### src/rtl/loglms_to_lab.sv
// Log-domain LMS to l-alpha-beta decorrelating transform: three sums followed by
// three scaled products, all sharing one constant multiplier sequenced by an FSM.
module loglms_to_lab #(
  parameter int IW  = 16,
  parameter int CW  = 16,
  parameter int OW  = 20,
  parameter int C_L = 18919,
  parameter int C_A = 13378,
  parameter int C_B = 23170
) (
  input  logic          i_clk,
  input  logic          i_rst,
  input  logic          i_valid,
  output logic          o_ready,
  input  logic [IW-1:0] i_log_l,
  input  logic [IW-1:0] i_log_m,
  input  logic [IW-1:0] i_log_s,
  output logic          o_valid,
  input  logic          i_ready,
  output logic [OW-1:0] o_l,
  output logic [OW-1:0] o_a,
  output logic [OW-1:0] o_b
);

  // Handshake: a transfer happens on any rising edge where valid and ready are
  // both high; o_ready is high only in IDLE, and o_valid holds in OUT until i_ready.

  // Operand is signed IW+3 bits, coefficient a non-negative signed CW+1 bits.
  localparam int PW = IW + 3 + CW + 1;
  localparam int RW = PW - (CW - 1);

  localparam logic [CW-1:0] COEF_L = CW'(C_L);
  localparam logic [CW-1:0] COEF_A = CW'(C_A);
  localparam logic [CW-1:0] COEF_B = CW'(C_B);

  localparam logic signed [PW-1:0] HALF = {{(PW-CW+1){1'b0}}, 1'b1, {(CW-2){1'b0}}};
  localparam logic signed [OW-1:0] OUT_MAX = {1'b0, {(OW-1){1'b1}}};
  localparam logic signed [OW-1:0] OUT_MIN = {1'b1, {(OW-1){1'b0}}};

  typedef enum logic [2:0] {
    IDLE  = 3'd0,
    SUM   = 3'd1,
    MUL_L = 3'd2,
    MUL_A = 3'd3,
    MUL_B = 3'd4,
    OUT   = 3'd5
  } state_t;

  state_t state;

  logic [IW-1:0]          in_l;
  logic [IW-1:0]          in_m;
  logic [IW-1:0]          in_s;
  logic [IW+1:0]          s0;
  logic signed [IW+2:0]   s1;
  logic signed [IW+1:0]   s2;

  logic signed [IW+2:0]   mul_op;
  logic signed [CW:0]     mul_coef;
  logic signed [PW-1:0]   prod;
  logic signed [PW-1:0]   prod_rnd;
  logic signed [RW-1:0]   rnd;
  logic                   rnd_fits;
  logic signed [OW-1:0]   rnd_sat;

  assign o_ready = (state == IDLE);

  // The single multiplier: operand and coefficient are steered by the current state.
  always_comb begin
    mul_op   = '0;
    mul_coef = '0;
    case (state)
      MUL_L: begin
        mul_op   = {1'b0, s0};
        mul_coef = {1'b0, COEF_L};
      end
      MUL_A: begin
        mul_op   = s1;
        mul_coef = {1'b0, COEF_A};
      end
      MUL_B: begin
        mul_op   = {s2[IW+1], s2};
        mul_coef = {1'b0, COEF_B};
      end
      default: begin
        mul_op   = '0;
        mul_coef = '0;
      end
    endcase
  end

  // Round half up at full product width, then take the arithmetic shift by CW-1.
  always_comb begin
    prod     = PW'(mul_op) * PW'(mul_coef);
    prod_rnd = prod + HALF;
    rnd      = prod_rnd[PW-1:CW-1];
    rnd_fits = (&rnd[RW-1:OW-1]) | ~(|rnd[RW-1:OW-1]);
    if (rnd_fits) begin
      rnd_sat = rnd[OW-1:0];
    end else if (rnd[RW-1]) begin
      rnd_sat = OUT_MIN;
    end else begin
      rnd_sat = OUT_MAX;
    end
  end

  always_ff @(posedge i_clk) begin
    if (i_rst) begin
      state   <= IDLE;
      o_valid <= 1'b0;
      o_l     <= '0;
      o_a     <= '0;
      o_b     <= '0;
      in_l    <= '0;
      in_m    <= '0;
      in_s    <= '0;
      s0      <= '0;
      s1      <= '0;
      s2      <= '0;
    end else begin
      case (state)
        IDLE: begin
          if (i_valid) begin
            in_l  <= i_log_l;
            in_m  <= i_log_m;
            in_s  <= i_log_s;
            state <= SUM;
          end
        end
        SUM: begin
          s0    <= {2'b00, in_l} + {2'b00, in_m} + {2'b00, in_s};
          s1    <= $signed({3'b000, in_l}) + $signed({3'b000, in_m})
                   - $signed({2'b00, in_s, 1'b0});
          s2    <= $signed({2'b00, in_l}) - $signed({2'b00, in_m});
          state <= MUL_L;
        end
        MUL_L: begin
          o_l   <= rnd_sat;
          state <= MUL_A;
        end
        MUL_A: begin
          o_a   <= rnd_sat;
          state <= MUL_B;
        end
        MUL_B: begin
          o_b     <= rnd_sat;
          o_valid <= 1'b1;
          state   <= OUT;
        end
        OUT: begin
          if (i_ready) begin
            o_valid <= 1'b0;
            state   <= IDLE;
          end
        end
        default: begin
          state   <= IDLE;
          o_valid <= 1'b0;
        end
      endcase
    end
  end

endmodule

### config.mk
export PLATFORM = ihp-sg13g2
export DESIGN_NAME = loglms_to_lab
export DESIGN_NICKNAME = d
export VERILOG_FILES = /design/src/rtl/loglms_to_lab.sv
export SDC_FILE = /design/constraint.sdc
export NUM_CORES = 1
export LEC_CHECK = 0
export BUFFER_PORTS_ARGS = -buffer_cell sg13g2_buf_1
export CAP_MARGIN = 30
export CORE_ASPECT_RATIO = 0.8
export CORE_UTILIZATION = 50
export DETAILED_ROUTE_END_ITERATION = 10
export HOLD_SLACK_MARGIN = 0.03
export PLACE_DENSITY = 0.75
export SLEW_MARGIN = 20
export SYNTH_ARGS = -nofsm -noshare
export SYNTH_HDL_FRONTEND = slang
export SYNTH_SLANG_ARGS = --single-unit
### constraint.sdc
create_clock -name i_clk -period 6.3 [get_ports i_clk]
set_input_delay 0.315 -clock i_clk [delete_from_list [all_inputs] [get_ports i_clk]]
set_output_delay 0.315 -clock i_clk [all_outputs]
set_load 0.01 [all_outputs]
==> metrics.md, run 1 <==
| Metric | Value |
|---|---|
| Outcome | complete, but fails checks |
| Failing checks | max-fanout violations |
| Internal power | 3.05 mW |
| Avg Synthesized Cell Area | 11.5 um^2 |
| Placer Congestion | 0.565 |
| Max-fanout violation count | 1 |
| Worst Path Arrival | 6100 ps |
| Setup TNS | 0 ps |
| Number of routed nets with antenna violations | 0 |
| Final Hold Vio Count | 0 |
| Clock latency on the worst-skew pair | 300 ps |
| TritonCTS clock tree | done |
| FF/Latch Area | 7890 um^2 |
| DIE HEIGHT | 293 um |
| Leak | 2540 nW |
| Biggest area consumer among synthesized cells | dfrbpq_1 |
| Ant. Diodes | 0 |
| Power share of the sequential group | 0.362 |
| Layer with the highest usage | Metal2 |
| Metal4 Routed Length | 5740 um |
| RSZ-0062 raised after global routing | false |
| Relative slew margins | 0.732 |
| Largest family of logic cells by synthesized area | simple AND/OR/NAND/NOR gates |
| DR DRC count | 0 |
| # fillers | 4906 |
| Power Density | 98.7 nW/um^2 |
| Final Critical Period | 5920 ps |
| Comb pwr share | 0.272 |
| XOR/XNOR Fraction of Synth Area | 0.157 |
| Buffers on Ports | 113 |
| Remaining global-route overflow | 0 |
| Initial antenna violation count | 0 |
| Synthesized area | 41600 um^2 |
| CTS Root Cell | buf_16 |
| Die X | 358 um |
| Yosys cell types | 39 |
| Mapped Cells | 3614 |
| Clk pwr share | 0.366 |
| Metal3 usage | 0.195 |
| P&R area growth vs syn | 4.84% |
| WL per Instance | 25.6 um |
| Metal4 usage | 0.00422 |
| Endpoint class of the critical path | flop |
| Worst ir drop on vdd | 4040 uV |
| Post-synth top area share | 0.189 |
| Net switching fraction of the power | 0.290 |
| Post-synthesis simple-gate area fraction | 0.321 |
| Hold-fix buffers, CTS | 0 |
| Total GRT Usage | 0.117 |
| Initial drt markers | 1592 |
| Initial core utilization | 0.510 |
| Slowest CP cell | o21ai_1 |
| Worst-Margin Slew | 672 ps |
| Crit-path most repeated cell | xnor2_1 |
| Multi-input logic area | 29500 um^2 |
| Crit path largest cell delay | 320 ps |
| Fmax | 169 MHz |
| Metal2 WL | 45200 um |
| First-pass GRT wire length | 149000 um |
| Core ar. | 81600 um^2 |
| Routed vias/inst | 6.49 |
| Final #Nets | 3774 |
| Largest net degree at the start of global routing | 17 |
| Final worst path period share | 0.940 |
| Sequential cell area fraction in the yosys report | 0.189 |
| H-tree levels | 5 |
| Routed wl Metal3 | 43300 um |
| Global-route track usage on Metal2 | 0.272 |
| Min-Delay Path Depth | 3 |
| Max Slew Vio Count | 0 |
| HPWL Detailed | 76900 um |
| Drt total wl | 95100 um |
| P_sw | 1.25 mW |
| HP Class | primary input to flop |
| Worst Setup Start Kind | flop |
| Dominant cells by area after synthesis | dfrbpq_1 (19%), xnor2_1 (12%), nand2_1 (8.8%) |
| CP Class | flop to flop |
| CTS max path bufs | 3 |
| Max cap viols | 0 |
| Tap cells | 0 |
| Number of clock sinks | 161 |
| Finished Core Util | 0.535 |
| Reg2Reg Depth | 27 |
| Commonest cells after routing, fill and taps aside | nand2_1 (505), a21oi_1 (379), xnor2_1 (333) |
| Seq cells post-synth | 161 |
| # rows | 67 |
| Final setup viols | 0 |
| Compound-cell area share of the yosys netlist | 0.220 |
| Critical Path RT | 6470 ps |
| Crit-path max FO | 8 |
| Pre-antenna DRT Iters | 5 |
| Post-synthesis mux area share | 0.0109 |
| Number of buffers created by CTS | 49 |
| Top Ports | 114 |
| Skew final | 9.33 ps |
| Synth warnings | 1 |
| Commonest non-fill, non-tap cell in the layout | nand2_1 |
| Vias in the first global route | 23161 |
| Layout cell share with drive strength beyond 1 | 0.0236 |
| Die ar. | 105000 um^2 |
| Via count | 24166 |
| Clk slew on worst S/H paths | 20 ps |
[per-stage QoR]
stage	std cells	setup slack [ps]	power, mW	instance area [um^2]	hold WS [ps]
3_5_place_dp	3667	442	2.71	41400	287
5_1_grt	3721	2.46	4.49	43600	136
4_1_cts	3717	444	4.29	43600	133
3_3_place_gp	3667	730	2.68	41400	284
6_report	3721	376	4.31	43600	179
2_1_floorplan	3774	1970	2.51	42800	273
[registers in the layout, summed over array words and instances, names as in the netlist]
register  count
in_l         16
in_m         16
in_s         16
o_a          19
o_b          19
o_l          19
o_valid       1
s0           18
s1           18
s2           16
state         3
[worst max-delay path, delay by kind of cell, from the launching register on]
family / cells / cell delay [ps]
buf+inv: 3 / 560
simple gates: 8 / 1740
mux: 1 / 240
flops: 1 / 260
compound gates: 10 / 2030
xor+xnor: 5 / 960
[cells in the mapped netlist, drive strengths merged]
master  number
nor2b       79
and2        86
nor2       326
buf        423
nand3b      48
xor2       118
a221oi      61
xnor2      333
or4          8
or2         58
mux2        25
a21oi      395
a21o        96
nand2      506
tiehi        1
dfrbpq     161
nand4       51
nand2b      64
or3         31
and4        15
a22oi       79
nor4        23
nor3       102
inv         88
o21ai      279
and3        39
nand3      119
[cell families (layout without fill, tap and decap cells)]
group	Yosys count	count (layout)
XOR/XNOR	451	451
other	1	161
multiplexers	25	25
AO/OA/AOI/OAI	910	910
AND/OR/NAND/NOR	1555	1555
buffers and inverters	511	458
flip-flops	161	161
[final timing paths]
kind | start | endpoint | slack (ps)
max reg2reg | state[1] | o_b[16] | 380
max | state[1] | o_b[16] | 380
min reg2reg | s0[4] | s0[4] | 290
min | i_log_s[15] | in_s[15] | 180
[metal layers]
layer,up-vias,share of wire
Metal3,973,0.46
Metal5,-,0.0090
Metal4,58,0.060
Metal2,10842,0.48
Metal1,12293,-
[layout make-up]
type / instances / area share
clock buffers: 49 / 0.0509
multi-input cells: 2941 / 0.677
repair buffers: 320 / 0.0535
clock inverters: 1 / 0.000125
inverters: 88 / 0.0110
flip-flops and latches: 161 / 0.181
tie cells: 161 / 0.0268
[power groups by stage]
| stage | registers (mW) | logic (mW) | clock network, mW |
|---|---|---|---|
| 4_1_cts | 1.56 | 1.15 | 1.58 |
| 6_report | 1.56 | 1.17 | 1.58 |
| 3_5_place_dp | 1.57 | 1.14 | 0 |
| 5_1_grt | 1.57 | 1.29 | 1.63 |
| 3_3_place_gp | 1.57 | 1.12 | 0 |
| 2_1_floorplan | 1.51 | 0.994 | 0 |
[repair_timing]
item	4_1_cts	5_1_grt
setup buffers	0	4
gates resized for setup	0	1
endpoints found under the setup margin	0	20
Note: power is estimated with default switching activity, not from simulation.
==> run 2, diff against run 1 <==
--- a/config.mk
+++ b/config.mk
@@ -5,6 +5,7 @@
 export SDC_FILE = /design/constraint.sdc
 export NUM_CORES = 1
 export LEC_CHECK = 0
+export ABC_AREA = 1
 export BUFFER_PORTS_ARGS = -buffer_cell sg13g2_buf_1
 export CAP_MARGIN = 30
 export CORE_ASPECT_RATIO = 0.8
==> run 2 against run 1 <==
  * Register-to-register slack better by 290 ps
  * Combinational power fell by 16%
  * Non-clock buffer count fell by 121
  * Synthesized cell count decreased by 16%
  * Clock-buffer cell count unchanged
  * The flow still finishes with violations (max-fanout violations)
  * Total power is 4.3% lower
  * Largest power group is now registers
  * Critical endpoint unchanged
  * Final area shrank 15%
  * Critical path depth up 12
==> metrics.md, run 2 <==
| Metric | Value |
|---|---|
| Outcome | complete, but fails checks |
| Failing checks | max-fanout violations |
| Internal power | 3.03 mW |
| Final Hold Vio Count | 0 |
| Placement Cell Area | 35000 um^2 |
| Post-synthesis simple-gate area fraction | 0.340 |
| Sequential cell area fraction in the yosys report | 0.232 |
| H-tree levels | 5 |
| HP Class | primary input to flop |
| P_sw | 1.09 mW |
| Worst ir drop on vdd | 4090 uV |
| Compound-cell area share of the yosys netlist | 0.158 |
| Ant. Diodes | 0 |
| P&R area growth vs syn | 9.64% |
| Commonest cells after routing, fill and taps aside | nand2_1 (548), inv_1 (354), a21oi_1 (312) |
| RSZ-0062 raised after global routing | false |
| Clk slew on worst S/H paths | 20 ps |
| Core ar. | 67100 um^2 |
| CTS max path bufs | 3 |
| Number of clock sinks | 161 |
| Pre-antenna DRT Iters | 5 |
| Skew final | 33.9 ps |
| WL per Instance | 22.2 um |
| Largest registers | o_a: 19 flops, o_b: 19 flops, o_l: 19 flops |
| # fillers | 3886 |
| Final #Nets | 3340 |
| Yosys cell types | 34 |
| Max Slew Vio Count | 0 |
| Critical Path RT | 6470 ps |
| Power Density | 111 nW/um^2 |
| Metal3 usage | 0.186 |
| Avg Synthesized Cell Area | 11.2 um^2 |
| Clock latency on the worst-skew pair | 310 ps |
| Seq cells post-synth | 161 |
| Vias in the first global route | 18913 |
| Layer with the highest usage | Metal2 |
| Comb pwr share | 0.238 |
| Worst-Margin Slew | 432 ps |
| Final Power | 4.12 mW |
| Total GRT Usage | 0.108 |
| Die X | 326 um |
| Crit-path max FO | 8 |
| Max-fanout violation count | 1 |
| WP buf/inv | 7 |
| Leak | 2040 nW |
| Commonest non-fill, non-tap cell in the layout | nand2_1 |
| Initial core utilization | 0.507 |
| Worst Path Arrival | 5800 ps |
| Final Critical Period | 5630 ps |
| First-pass GRT wire length | 117000 um |
| Slowest CP cell | nand2_1 |
| CTS Root Cell | buf_16 |
| CP Class | flop to flop |
| Final worst path period share | 0.894 |
| TritonCTS clock tree | done |
| Setup TNS | 0 ps |
| Number of routed nets with antenna violations | 0 |
| Endpoint class of the critical path | flop |
| DIE HEIGHT | 268 um |
| Commonest cells in the netlist | nand2_1 (548), inv_1 (353), a21oi_1 (312) |
| Post-CTS Setup Inserts | 0 |
| Buffers on Ports | 113 |
| Mapped Cells | 3030 |
| Layout cell share with drive strength beyond 1 | 0.0709 |
| Worst Setup Start Kind | flop |
| Crit path largest cell delay | 340 ps |
| Most frequent cell after synthesis | nand2_1 |
| Clk pwr share | 0.372 |
| Remaining global-route overflow | 0 |
| Post-synthesis mux area share | 0 |
| Delay-heaviest family, CP | simple AND/OR/NAND/NOR gates |
| Largest net degree at the start of global routing | 17 |
| Die ar. | 87600 um^2 |
| Placer Congestion | 0.528 |
| Synth warnings | 1 |
| Final setup viols | 0 |
| Initial antenna violation count | 0 |
| Relative slew margins | 0.828 |
| DR DRC count | 0 |
| Tap cells | 0 |
| Post-Layout Inst Area | 37300 um^2 |
| Global-route track usage on Metal2 | 0.250 |
| HPWL Detailed | 62000 um |
| Via count | 19205 |
| Routed vias/inst | 5.84 |
| Power share of the sequential group | 0.390 |
| XOR/XNOR Fraction of Synth Area | 0.161 |
| Initial drt markers | 1010 |
| Top Ports | 114 |
| Metal4 usage | 0.00204 |
| # rows | 61 |
| Max cap viols | 0 |
| Hold-fix buffers, CTS | 0 |
| Biggest area consumer among synthesized cells | dfrbpq_1 |
| Net switching fraction of the power | 0.264 |
| Number of buffers created by CTS | 49 |
| Fin Hold WS | 226 ps |
| Post_cts resized | 0 |
| Synthesized area | 34000 um^2 |
| Largest family of logic cells by synthesized area | simple AND/OR/NAND/NOR gates |
| Fmax | 178 MHz |
| Post-synth top area share | 0.232 |
| Dominant cells by area after synthesis | dfrbpq_1 (23%), xnor2_1 (12%), nand2_1 (12%) |
| Main synth FF type | dfrbpq_1 |
| Drt total wl | 72900 um |
==> run 2: cell types whose count changed after synthesis, sizes merged, moves of 68 or more <==
cell   change
a21o      -78
a21oi     -68
a22oi     -72
buf      -271
inv      +293
nand2    +134
nand3    +157
nor2      -85
nor3      -79
==> run 2: metal layers <==
layer	vias to the layer above	wire length, um
Metal1	10078	-
Metal5	-	250
Metal2	8559	35000
Metal3	557	34400
Metal4	11	3190
==> run 2: final timing paths <==
path | start | end | slack [ps] | depth (start not counted)
hold / removal | i_log_l[14] | in_l[14] | 230 | 3
setup reg to reg | state[1] | o_b[16] | 670 | 39
setup / recovery | state[1] | o_b[16] | 670 | 39
hold reg to reg | s1[15] | s1[15] | 310 | 2
==> run 2: final cells by class <==
cell class | instances | area, um^2 | area share
multi-input cells | 2335 | 22400 | 0.601
flip-flops and latches | 161 | 7890 | 0.212
clock buffers | 49 | 2220 | 0.0596
inverters | 381 | 2140 | 0.0575
repair buffers | 199 | 1440 | 0.0388
tie cells | 161 | 1170 | 0.0314
clock inverters | 1 | 5.44 | 0.000146
==> run 2: worst register-to-register path: cells and delay by family, from the launching register on <==
family,cells,stage delay (ps)
AOI/OAI and AO/OA,1,110
xor gates and xnor gates,1,210
and+or+nand+nor,30,4120
buffers and inverters,7,800
DFF,1,270
==> run 2: stage by stage <==
step                      std cells  utilization  setup slack [ps]
final                          3287        0.556               671
after global routing           3287        0.556               108
after CTS                      3287        0.556               783
after detailed placement       3237        0.522               801
after global placement         3237        0.522               969
after floorplan                3190            -              2240
==> run 2: cell families after synthesis <==
logic type | count (synthesis)
and+or+nand+nor | 1383
AOI/OAI and AO/OA | 575
buffers and inverters | 533
xor gates and xnor gates | 377
DFF | 161
other | 1
==> run 2: power by group through the flow <==
stage	logic (mW)	clock network [mW]	registers [mW]
floorplan	0.793	0	1.59
global placement	0.942	0	1.61
detailed placement	0.967	0	1.62
CTS	0.974	1.54	1.61
global route	1.10	1.59	1.62
finish	0.981	1.53	1.61
==> run 3, diff against run 2 <==
--- a/config.mk
+++ b/config.mk
@@ -12,7 +12,7 @@
 export CORE_UTILIZATION = 50
 export DETAILED_ROUTE_END_ITERATION = 10
 export HOLD_SLACK_MARGIN = 0.03
-export PLACE_DENSITY = 0.75
+export PLACE_DENSITY = 0.65
 export SLEW_MARGIN = 20
 export SYNTH_ARGS = -nofsm -noshare
 export SYNTH_HDL_FRONTEND = slang
==> run 3 against run 2 <==
  * The run still ends with max-fanout violations unresolved
  * Setup slack lost 88 ps
  * Worst hold slack worse by 14 ps
  * First-iteration DRC count down 15%
  * Register-to-register slack worse by 90 ps
  * Clock skew rose by 7.7 ps
  * Combinational power grew 0.5%
  * Largest cell class unchanged
  * Critical path depth unchanged
  * Sequential power about the same
  * Highest routed layer unchanged
  * Sequential cell count stayed put
  * Global-route usage grew 0.22 points
  * Critical endpoint unchanged
  * Final area is 0.15% higher
==> metrics.md, run 3 (synthesized netlist as in run 2, its figures left out) <==
| Metric | Value |
|---|---|
| Vias in the first global route | 18720 |
| Initial drt markers | 858 |
| Worst Hold End | in_l[15] |
| Setup TNS | 0 ps |
| Worst ir drop on vdd | 2820 uV |
| Final setup viols | 0 |
| Min-Delay Path Depth | 3 |
| Crit-path most repeated cell | nand3_1 |
| Die ar. | 87600 um^2 |
| Top Ports | 114 |
| Reg2Reg Depth | 39 |
| Buffers on Ports | 113 |
| Ant. Diodes | 0 |
| Final #Nets | 3346 |
| First-pass GRT wire length | 117000 um |
| Number of routed nets with antenna violations | 0 |
| Relative slew margins | 0.831 |
| RSZ-0062 raised after global routing | false |
| Worst Setup Start Kind | flop |
| Hold path start | i_log_l[15] |
| Routed vias/inst | 5.71 |
| Number of buffers created by CTS | 49 |
| Die X | 326 um |
| Critical Path RT | 6470 ps |
| Max cap viols | 0 |
| Total GRT Usage | 0.111 |
| DIE HEIGHT | 268 um |
| Clk slew on worst S/H paths | 20 ps |
| Layout cell share with drive strength beyond 1 | 0.0714 |
| WL per Instance | 22.6 um |
| P&R area growth vs syn | 9.80% |
| Placer Congestion | 0.563 |
| Final Critical Period | 5720 ps |
| Skew final | 41.6 ps |
| CP Class | flop to flop |
| CTS Root Cell | buf_16 |
| # rows | 61 |
| Final Hold Vio Count | 0 |
| Hold-fix buffers, CTS | 0 |
| Initial core utilization | 0.507 |
| Worst Path Arrival | 5890 ps |
| Number of clock sinks | 161 |
| TritonCTS clock tree | done |
| Pre-antenna DRT Iters | 5 |
| Outcome | complete, but fails checks |
| Drt total wl | 74400 um |
| Slowest CP cell | nand4_1 |
| Crit path largest cell delay | 290 ps |
| # fillers | 4030 |
| Failing checks | max-fanout violations |
| Worst R2R End | o_b[16] |
| CTS max path bufs | 3 |
| Core ar. | 67100 um^2 |
| Worst-Margin Slew | 425 ps |
| Worst r2r src | state[2] |
| Largest registers | o_a: 19 flops, o_b: 19 flops, o_l: 19 flops |
| Leak | 2010 nW |
| Largest net degree at the start of global routing | 17 |
| FF-to-FF setup slack | 580 ps |
| Max Slew Vio Count | 0 |
| DR DRC count | 0 |
| Clock latency on the worst-skew pair | 310 ps |
| Final worst path period share | 0.908 |
| HP Class | primary input to flop |
| Power Density | 111 nW/um^2 |
| Endpoint class of the critical path | flop |
| Finished Core Util | 0.556 |
| Remaining global-route overflow | 0 |
| H-tree levels | 5 |
| Final setup margin | 583 ps |
| Max-fanout violation count | 1 |
| CP Launch Point | state[2] |
| HPWL Detailed | 63900 um |
| Fmax | 175 MHz |
| Commonest cells after routing, fill and taps aside | nand2_1 (547), inv_1 (354), a21oi_1 (312) |
| Initial antenna violation count | 0 |
| Crit-path max FO | 8 |
| Tap cells | 0 |
| Place WS | 588 ps |
| Commonest non-fill, non-tap cell in the layout | nand2_1 |
| Via count | 18809 |
-- run 3: cell count changes in the layout (fill, tap and decap cells not counted), sizes merged --
cell | before | now
buf | 248 | 254
-- run 3: per-layer routing --
metal	share of wire	up-vias	wire, um	track usage
Metal1	-	10075	-	-
Metal3	0.50	405	37500	0.203
Metal5	0.00060	-	45	0
Metal4	0.038	6	2810	0.00384
Metal2	0.46	8323	34100	0.237
-- run 3: metrics by stage --
stage,instances,power (mW),hold slack [ps],area (um^2)
2_1_floorplan,3190,2.38,284,35100
4_1_cts,3290,4.15,176,37300
3_3_place_gp,3240,2.58,299,35100
5_1_grt,3293,4.34,77.1,37300
3_5_place_dp,3240,2.60,307,35100
6_report,3293,4.14,212,37300
-- run 3: worst max-delay path: cells and delay by family, from the launching register on --
family                    cells  cell delay (ps)
AOI/OAI and AO/OA             1              120
xor gates and xnor gates      1              250
buffers and inverters         8             1010
DFF                           1              180
and+or+nand+nor              29             4050
-- run 3: how the worst max path moves through the flow --
| stage | endpoint | slack (ps) | depth (start not counted) |
|---|---|---|---|
| after global placement | o_a[16] | 690 | 37 |
| after floorplan | o_l[17] | 2240 | 42 |
| final | o_b[16] | 580 | 39 |
| after CTS | o_b[16] | 550 | 35 |
| after detailed placement | o_b[16] | 590 | 35 |
| after global routing | o_b[16] | 140 | 40 |
-- run 3: layout make-up --
| type | count | area (um^2) | share of cell area |
|---|---|---|---|
| multi-input cells | 2335 | 22400 | 0.600 |
| flip-flops and latches | 161 | 7890 | 0.211 |
| clock buffers | 49 | 2220 | 0.0596 |
| inverters | 381 | 2140 | 0.0574 |
| repair buffers | 205 | 1500 | 0.0401 |
| tie cells | 161 | 1170 | 0.0313 |
| clock inverters | 1 | 5.44 | 0.000146 |
-- run 3: what timing repair did --
item,CTS,global route
resized for setup,0,1
setup buffers,0,3
endpoints found under the setup margin,0,15
-- run 3: power breakdown --
| group | internal (mW) | switching, mW |
|---|---|---|
| Combinational | 0.363 | 0.623 |
| Clock | 1.13 | 0.417 |
| Sequential | 1.54 | 0.0661 |
| Total | 3.03 | 1.11 |
